$ cat src/rtl/control_acceso_pkg.sv
// -----------------------------------------------------------------------------
// control_acceso_pkg
// Purpose : shared definitions for the parking-gate access controller.
//           Holds the FSM state encoding and the default parameter values
//           used by control_acceso_param and registro_clave.
// Ports   : none (package).
// -----------------------------------------------------------------------------
package control_acceso_pkg;

  // Controller states. IDLE is the all-zero code so that reset and
  // "nothing happening" share one encoding.
  typedef enum logic [2:0] {
    ST_IDLE       = 3'd0,
    ST_INGRESO    = 3'd1,
    ST_ABIERTO    = 3'd2,
    ST_BLOQUEO    = 3'd3,
    ST_ALARMA_PIN = 3'd4
  } state_t;

  // Default configuration.
  localparam int         DEF_PW_BITS        = 8;
  localparam logic [7:0] DEF_PASSWORD       = 8'b0011_1111;
  localparam int         DEF_MAX_INTENTOS   = 3;
  localparam int         DEF_TIMEOUT_CICLOS = 16;

endpackage : control_acceso_pkg

$ cat src/rtl/control_acceso_param_registro_clave.sv
// -----------------------------------------------------------------------------
// registro_clave
// Purpose : serial password receiver. Shifts one bit per enabled cycle (MSB
//           first), counts received bits and flags the cycle in which the
//           last bit of a word arrives, together with whether the complete
//           word equals PASSWORD.
// Ports   :
//   i_clk       in   system clock, rising edge
//   i_rst_n     in   asynchronous active-low reset
//   i_clear     in   synchronous clear of shift register and bit counter
//   i_shift_en  in   consume i_bit this cycle
//   i_bit       in   serial password bit
//   o_complete  out  this enabled cycle delivers the final bit of a word
//   o_match     out  {received bits, i_bit} equals PASSWORD
// -----------------------------------------------------------------------------
module registro_clave
  import control_acceso_pkg::*;
#(
  parameter int                 PW_BITS  = DEF_PW_BITS,
  parameter logic [PW_BITS-1:0] PASSWORD = PW_BITS'(DEF_PASSWORD)
) (
  input  logic i_clk,
  input  logic i_rst_n,
  input  logic i_clear,
  input  logic i_shift_en,
  input  logic i_bit,
  output logic o_complete,
  output logic o_match
);

  // The bit counter only needs to reach PW_BITS-1: the final bit is never
  // stored, it is compared directly from the input on the completing edge.
  localparam int                CNT_W    = (PW_BITS > 2) ? $clog2(PW_BITS) : 1;
  localparam logic [CNT_W-1:0]  CNT_LAST = CNT_W'(PW_BITS - 1);

  logic [PW_BITS-2:0] r_shift;
  logic [CNT_W-1:0]   r_bit_cnt;
  logic [PW_BITS-1:0] w_word;

  // Word as it would look after shifting in the current bit.
  assign w_word     = {r_shift, i_bit};
  assign o_complete = i_shift_en && (r_bit_cnt == CNT_LAST);
  assign o_match    = (w_word == PASSWORD);

  always_ff @(posedge i_clk or negedge i_rst_n) begin
    if (!i_rst_n) begin
      r_shift   <= '0;
      r_bit_cnt <= '0;
    end else if (i_clear) begin
      r_shift   <= '0;
      r_bit_cnt <= '0;
    end else if (i_shift_en) begin
      r_shift   <= w_word[PW_BITS-2:0];
      // Completing edge restarts the count so a new attempt begins at once.
      r_bit_cnt <= o_complete ? '0 : r_bit_cnt + CNT_W'(1);
    end
  end

endmodule : registro_clave

$ cat src/rtl/control_acceso_param.sv
// -----------------------------------------------------------------------------
// control_acceso_param
// Purpose : parking-gate access controller. A car at the gate (A) starts a
//           serial password entry (B qualified by B_valido). A correct word
//           opens the barrier; wrong words are counted and, after
//           MAX_INTENTOS failures, raise the PIN alarm. A second car entering
//           while the barrier is open (A and C together) locks the gate until
//           the password is re-entered. Idle entry sessions time out.
// Ports   :
//   clock       in   system clock, rising edge
//   reset       in   asynchronous active-low reset
//   A           in   car present at the gate
//   B           in   serial password bit, MSB first
//   B_valido    in   B is valid this cycle
//   C           in   car fully entered
//   Aguja       out  barrier open
//   Bloqueo     out  tailgating lock alarm
//   Alarma_pin  out  too many wrong passwords
//   intentos    out  current failed-attempt count
// -----------------------------------------------------------------------------
module control_acceso_param
  import control_acceso_pkg::*;
#(
  parameter int                 PW_BITS        = DEF_PW_BITS,
  parameter logic [PW_BITS-1:0] PASSWORD       = PW_BITS'(DEF_PASSWORD),
  parameter int                 MAX_INTENTOS   = DEF_MAX_INTENTOS,
  parameter int                 TIMEOUT_CICLOS = DEF_TIMEOUT_CICLOS
) (
  input  logic                              clock,
  input  logic                              reset,
  input  logic                              A,
  input  logic                              B,
  input  logic                              B_valido,
  input  logic                              C,
  output logic                              Aguja,
  output logic                              Bloqueo,
  output logic                              Alarma_pin,
  output logic [$clog2(MAX_INTENTOS+1)-1:0] intentos
);

  localparam int               INT_W   = $clog2(MAX_INTENTOS + 1);
  localparam logic [INT_W-1:0] INT_MAX = INT_W'(MAX_INTENTOS);
  // Threshold at which one more failure reaches the alarm.
  localparam logic [INT_W-1:0] INT_PRE = INT_W'(MAX_INTENTOS - 1);

  localparam int               TO_W    = $clog2(TIMEOUT_CICLOS);
  localparam logic [TO_W-1:0]  TO_LAST = TO_W'(TIMEOUT_CICLOS - 1);

  state_t           r_state;
  state_t           w_state_next;
  logic [INT_W-1:0] r_intentos;
  logic [INT_W-1:0] w_intentos_next;
  logic [TO_W-1:0]  r_to_cnt;
  logic [TO_W-1:0]  w_to_cnt_next;

  logic             w_clear;
  logic             w_shift_en;
  logic             w_complete;
  logic             w_match;
  logic             w_accepts_bits;

  // Bits are taken in every state where a password is being typed; the open
  // state deliberately ignores the serial input.
  assign w_accepts_bits = (r_state == ST_INGRESO) ||
                          (r_state == ST_BLOQUEO) ||
                          (r_state == ST_ALARMA_PIN);
  assign w_shift_en     = B_valido && w_accepts_bits;

  registro_clave #(
    .PW_BITS  (PW_BITS),
    .PASSWORD (PASSWORD)
  ) u_registro_clave (
    .i_clk      (clock),
    .i_rst_n    (reset),
    .i_clear    (w_clear),
    .i_shift_en (w_shift_en),
    .i_bit      (B),
    .o_complete (w_complete),
    .o_match    (w_match)
  );

  // State, attempt counter and idle-timeout counter.
  always_ff @(posedge clock or negedge reset) begin
    if (!reset) begin
      r_state    <= ST_IDLE;
      r_intentos <= '0;
      r_to_cnt   <= '0;
    end else begin
      r_state    <= w_state_next;
      r_intentos <= w_intentos_next;
      r_to_cnt   <= w_to_cnt_next;
    end
  end

  // Next-state and counter logic. The timeout counter defaults to zero so it
  // is cleared everywhere except while INGRESO keeps waiting for a bit.
  always_comb begin
    w_state_next    = r_state;
    w_intentos_next = r_intentos;
    w_to_cnt_next   = '0;
    w_clear         = 1'b0;

    unique case (r_state)
      ST_IDLE: begin
        if (A) begin
          w_state_next = ST_INGRESO;
          w_clear      = 1'b1;
        end
      end

      ST_INGRESO: begin
        // The car leaving wins over anything else arriving in the same cycle.
        if (!A) begin
          w_state_next = ST_IDLE;
        end else if (w_complete) begin
          if (w_match) begin
            w_state_next    = ST_ABIERTO;
            w_intentos_next = '0;
          end else if (r_intentos >= INT_PRE) begin
            w_state_next    = ST_ALARMA_PIN;
            w_intentos_next = INT_MAX;
          end else begin
            w_intentos_next = r_intentos + INT_W'(1);
          end
        end else if (!B_valido) begin
          if (r_to_cnt == TO_LAST) begin
            w_state_next = ST_IDLE;
          end else begin
            w_to_cnt_next = r_to_cnt + TO_W'(1);
          end
        end
      end

      ST_ABIERTO: begin
        if (A && C) begin
          w_state_next = ST_BLOQUEO;
        end else if (!A && C) begin
          w_state_next = ST_IDLE;
        end
      end

      ST_BLOQUEO: begin
        if (w_complete && w_match) begin
          w_state_next = ST_IDLE;
        end
      end

      ST_ALARMA_PIN: begin
        if (w_complete) begin
          if (w_match) begin
            w_state_next    = ST_IDLE;
            w_intentos_next = '0;
          end else begin
            w_intentos_next = INT_MAX;
          end
        end
      end

      default: begin
        w_state_next = ST_IDLE;
      end
    endcase
  end

  // Moore outputs: pure decode of registered state.
  assign Aguja      = (r_state == ST_ABIERTO);
  assign Bloqueo    = (r_state == ST_BLOQUEO);
  assign Alarma_pin = (r_state == ST_ALARMA_PIN);
  assign intentos   = r_intentos;

endmodule : control_acceso_param

$ cat config.mk
export PLATFORM = asap7
export DESIGN_NAME = control_acceso_param
export DESIGN_NICKNAME = d
export VERILOG_FILES = /design/src/rtl/control_acceso_pkg.sv /design/src/rtl/control_acceso_param_registro_clave.sv /design/src/rtl/control_acceso_param.sv
export SDC_FILE = /design/constraint.sdc
export NUM_CORES = 1
export LEC_CHECK = 0
export ABC_AREA = 1
export BUFFER_PORTS_ARGS = -buffer_cell BUFx2_ASAP7_75t_R
export CAP_MARGIN = 5
export CORE_ASPECT_RATIO = 1.1
export CORE_MARGIN = 1
export CORE_UTILIZATION = 40
export CORNER = WC
export DETAILED_ROUTE_END_ITERATION = 8
export SKIP_LAST_GASP = 1
export SLEW_MARGIN = 20
export SYNTH_ARGS = -nofsm -noshare
export SYNTH_HDL_FRONTEND = slang
export SYNTH_SLANG_ARGS = --single-unit
$ cat constraint.sdc
# times in ps, capacitances in fF
create_clock -name clock -period 560 [get_ports clock]
set_clock_uncertainty 15 [all_clocks]
set_input_delay 28 -clock clock [delete_from_list [all_inputs] [get_ports clock]]
set_output_delay 28 -clock clock [all_outputs]
set_load 0.5 [all_outputs]
# ---- Word-level counts from Yosys, hierarchy flattened
# Cells that the tools add are included.
# Widths: inputs -> output; s select.
dict set report classes {
  addsub 3
  mul 0
  div 0
  magnitude_cmp 1
  eq_ne 17
  shifts 0
  n_mux 32
  n_bitwise 0
  reduce_logical 13
}
# cell count
set op_table {}
lappend op_table {{$mux 3} 15}
lappend op_table {{$mux 4} 5}
lappend op_table {{$pmux 3 s5} 1}
lappend op_table {{$mux 7} 2}
lappend op_table {{$mux 2} 6}
lappend op_table {{$eq 8x6->1 const B} 1}
lappend op_table {{$ne 2x1->1 const B} 4}
lappend op_table {{$reduce_and 8->1} 1}
lappend op_table {{$eq 3x2->1 const B} 2}
lappend op_table {{$eq 3x3->1 const B} 2}
lappend op_table {{$logic_and 1x1->1} 5}
lappend op_table {{$ne 5x5->1 const B} 1}
lappend op_table {{$add 4x1->4 const B} 1}
lappend op_table {{$eq 4x4->1 const B} 1}
lappend op_table {{$ne 2x2->1 const B} 2}
lappend op_table {{$ne 4x2->1 const B} 1}
lappend op_table {{$ne 4x3->1 const B} 1}
lappend op_table {{$pmux 2 s2} 1}
lappend op_table {{$reduce_and 4->1} 1}
lappend op_table {{$reduce_bool 2->1} 2}
lappend op_table {{$add 3x1->3 const B} 1}
lappend op_table {{$eq 3x1->1 const B} 1}
lappend op_table {{$logic_not 3->1} 1}
lappend op_table {{$ne 3x1->1 const B} 1}
lappend op_table {{other kinds (5)} 7}
dict set report word_totals {
  regBits 19
  latchBits 0
  mem_bits_rw 0
  mem_bits_ro 0
  inputBits 6
  output_inout_bits 5
  elab_cells 71
  memories 0
}

# ---- Logic depth before layout (Yosys ltp)
dict set report logic_depth {
  word_depth 8
  depth_mapped 9
  ltp_nobuf 9
}

# ---- Hierarchy
# From an unflattened synthesis, not the netlist that was laid out.
dict set report hier_totals {
  hier_cells 143
  hier_area_um2 19.348
}
# module instances cells_per_inst area_per_inst_um2 seq_area_each_um2
set by_module_without_submodules {}
lappend by_module_without_submodules {control_acceso_param 1 93 11.562 3.412}
lappend by_module_without_submodules {registro_clave 1 50 7.786 3.791}

# ---- Worst setup path after synthesis
# No wires, ideal clock.
dict set report synth_path {
  kind {register to register}
  startpoint {reg r_state[2]}
  endpoint {reg r_state[0]}
  setup_time_ps 35.9
  t_arrival_ps 371.4
  t_required_ps 509.1
  slack_ps 137.7
  stages_incl_launch_ff 10
  period_less_slack_ps 422.3
  path_cell_list {DFFASRHQNx1 > INVx4 > NOR2x2 > INVx2 > AOI21x1 > NAND2x2 > AOI21x1 > INVx3 > OAI21x1 > NAND2x2}
}
dict set report synth_via {
  elab_chain_len 8
}
# element line
set synth_rtl {}
lappend synth_rtl {{start, declared} control_acceso_param.sv:49} ;# state_t r_state;
lappend synth_rtl {{start signal, assigned} control_acceso_param.sv:89} ;# r_state <= w_state_next;
lappend synth_rtl {{$eq 3x1->1 / $eq 3x2->1 (equally long branches)} {control_acceso_param.sv:64, control_acceso_param.sv:103, control_acceso_param.sv:65}}
lappend synth_rtl {{$logic_or 1x1->1} control_acceso_param.sv:64} ;# assign w_accepts_bits = (r_state == ST_INGRESO) ||
lappend synth_rtl {{$logic_or 1x1->1} control_acceso_param.sv:65} ;# (r_state == ST_BLOQUEO) ||
lappend synth_rtl {{$logic_and 1x1->1} control_acceso_param.sv:67} ;# assign w_shift_en = B_valido && w_accepts_bits;
lappend synth_rtl {{$logic_and 1x1->1} control_acceso_param_registro_clave.sv:42} ;# assign o_complete = i_shift_en && (r_bit_cnt == CNT_LAST);
lappend synth_rtl {{$mux 3 / $logic_and 1x1->1 (equally long branches)} {control_acceso_param.sv:115, control_acceso_param.sv:143}}
lappend synth_rtl {{$mux 3 / $ne 2x1->1 (equally long branches)} --}
lappend synth_rtl {{$pmux 3 s5 / $reduce_and 8->1 (equally long branches)} --}
# Several ways; a longest one is shown, not always the timed one.
# A chain may end at the register's enable or synchronous reset.

# ---- Final worst setup path
dict set report layout_path {
  startpoint {reg r_state[2]}
  endpoint {reg r_state[1]}
}
# Same word-level chain as after synthesis.

==> reports/results.ini <==
[status]
status=finished, final reports clean

[setup_path]
critPathKind=reg2reg
critPathMaxFanout=6
cp-start-kind=flop
crit_path_end_kind=flop
crit_required_ps=587
worstPathArrival_ps=480

[power]
p_seq_share_pct=36.3
p_switching_w=0.0000418
internal-power_w=0.0000532
ir_worst_vdd_v=0.00125
p_comb_share_pct=42.6
swShare_pct=43.9
power_density_nw_per_um2=4300
clkPwrFrac_pct=21.1
power.leakage_nw=212

[floorplan]
die_h_um=9.17
die_area_um2=78.1
initial_core_util_pct=41.1
core-area_um2=45.5
row_count=26
die-width_um=8.52
ioPinCount=11

[synthesis]
avgSynthCellArea_um2=0.132
yosysWarnings=1
syn-cell-area_um2=18.7
ys_seq_area_share_pct=38.6
yosysUniqueCellTypes=28
synth_cells=141
synth-seq-cells=19

[sta]
max_freq_mhz=2210
setup_ws_ps=107
worstMarginPinSlew_ps=129
grt_setup_unrepaired=no
period_needed_ps=453
fin_crit_sh_pct=81.0
tns_ps=0
finalSetupViolations=0
slew_headroom_pct=59.6
drv_slew=0
hold_viol_final=0

[detailed_routing]
drt-wirelength-per-cell_um=1.28
drc=0
wirelength_m2_um=114
route.m3.wl_um=149
first_iter_violations=36
vias_per_cell=5.54
routed_wl_um=290
dr_wl_m4_um=17
num_vias=1253
drt_first_pass_iters=2
ant_nets=0

[global_route]
grt_overflow=0
track_usage_pct=5.17
grt_pass1_wl_um=513
grt_pass1_vias=1241
grt_start_max_net_pins=20

[layout]
diodes=0
drive_gt1_share_pct=24.1
nets=181
area_growth_syn_to_layout_pct=18.4

[placement]
dp_hpwl_um=240
dp_slack_ps=108
port_buffers=10
place_congestion=0.494

[clock_tree]
h-tree-depth=1
path_clk_slew_ps=52
clk_path_buf_depth=2
cts.repair.resized=0
cts_buffers=3
cts_root_buf=BUFx2
cts_tree=done
clk_latency_ps=68
cts.sinks=19

[run]
maxCapViolCount=0

[worst_hold_path]
hold_path_class=in2reg

[stage by stage]
step                      hold slack (ps)  util, %  cells  cell area, um^2  total power (W)
after floorplan                     -15.2        -    159             19.5        0.0000711
after global placement               40.0     47.1    218             21.4        0.0000751
after detailed placement             40.0     47.1    218             21.4        0.0000754
after CTS                          0.0892     48.6    226             22.1        0.0000956
after global routing                0.578     48.6    226             22.1        0.0000993
final                               0.469     48.6    226             22.1        0.0000952
[final timing paths]
kind                                                   from                           to  slack [ps]  cells past startpoint
worst max register to register                   r_state[2]                   r_state[1]         107                      9
worst min register to register  u_registro_clave.r_shift[6]  u_registro_clave.r_shift[6]          74                      1
worst min-delay path                               B_valido                  r_to_cnt[1]         0.5                      3
max in group asynchronous                             reset                   r_state[1]         471                      4
min in group asynchronous                             reset                  r_to_cnt[2]          18                      4
worst max-delay path                             r_state[2]                   r_state[1]         107                      9
[synthesized netlist by cell type]
| cell type | number | area (um^2) |
|---|---|---|
| INVx3 | 1 | 0.0729 |
| NOR2x2 | 2 | 0.292 |
| XOR2x2 | 1 | 0.160 |
| TIEHIx1 | 1 | 0.0437 |
| AND3x1 | 7 | 0.612 |
| DFFASRHQNx1 | 19 | 7.20 |
| OR3x1 | 8 | 0.700 |
| BUFx6f | 1 | 0.146 |
| OA21x2 | 2 | 0.204 |
| INVx1 | 23 | 1.01 |
| AOI221x1 | 1 | 0.204 |
| AO21x2 | 1 | 0.102 |
| AO21x1 | 3 | 0.262 |
| NOR2x1 | 14 | 1.22 |
| NAND2x1 | 11 | 0.962 |
| AND4x2 | 1 | 0.117 |
| NOR3x1 | 2 | 0.321 |
| NAND3x1 | 6 | 0.962 |
| OR2x2 | 1 | 0.0875 |
| INVx4 | 1 | 0.0875 |
| AOI21x1 | 5 | 0.583 |
| INVx2 | 1 | 0.0583 |
| BUFx3 | 1 | 0.0875 |
| NAND2x2 | 5 | 0.729 |
| OAI21x1 | 14 | 1.63 |
| AND2x2 | 5 | 0.437 |
| OA211x2 | 2 | 0.233 |
| BUFx2 | 2 | 0.146 |
[worst max-delay path, stage by stage, from the launching register on]
cell and delay, ps:
DFFASRHQNx1 137, INVx4 36, NOR2x2 32, INVx2 20, AOI21x1 43, NAND2x2 36, AOI21x1 39, INVx3 25
NOR2x1 22, OAI21x1 20
[cell families after synthesis]
family | after synthesis | share of synthesized area (%)
compound gates | 28 | 17.3
buf+inv | 30 | 8.59
other cells | 1 | 0.234
flops | 19 | 38.6
xor+xnor | 1 | 0.859
simple gates | 62 | 34.5
[power groups by stage]
stage / clock (W) / combinational [W] / sequential (W)
finish: 0.0000201 / 0.0000406 / 0.0000345
global route: 0.0000214 / 0.0000430 / 0.0000350
CTS: 0.0000204 / 0.0000407 / 0.0000345
detailed placement: 0 / 0.0000402 / 0.0000352
global placement: 0 / 0.0000400 / 0.0000351
floorplan: 0 / 0.0000366 / 0.0000345
[layout make-up]
cell class | count | area, um^2
tap | 52 | 1.52
fill | 251 | 23.4
sequential | 19 | 7.20
timing repair buffer | 15 | 1.09
clock buffer | 4 | 0.423
multi-input combinational | 91 | 9.83
inverter | 26 | 1.22
tie | 19 | 0.831
[routing by layer]
layer	global-route usage, %	part of all wire (%)
M2	11.8	39
M3	10.0	51
M4	1.55	5.9
M5	1.84	3.1
M6	0	0
M7	0	0
[sequential cells by signal, summed over array words and instances, names as in the netlist]
signal                      flops
u_registro_clave.r_bit_cnt      3
r_to_cnt                        4
u_registro_clave.r_shift        7
r_state                         3
intentos                        2
[cells in the final DEF (no fill, tap or decap), types with 2 or more instances in the layout]
cell type	synthesis	layout
OA21x2	2	2
OR3x1	8	8
NAND2x1	11	11
NAND2x2	5	5
AOI21x1	5	5
BUFx2	2	18
TIEHIx1	1	19
NOR3x1	2	2
OAI21x1	14	14
AND3x1	7	7
AND2x2	5	5
DFFASRHQNx1	19	19
INVx1	23	23
NOR2x2	2	2
OA211x2	2	2
NOR2x1	14	14
AO21x1	3	3
NAND3x1	6	6
[repair_timing]
action / in CTS / in global routing
hold buffers: 4 / 0
setup buffers: 0 / 0
hold endpoints to repair: 20 / 0
Note: power is estimated with default switching activity, not from simulation.
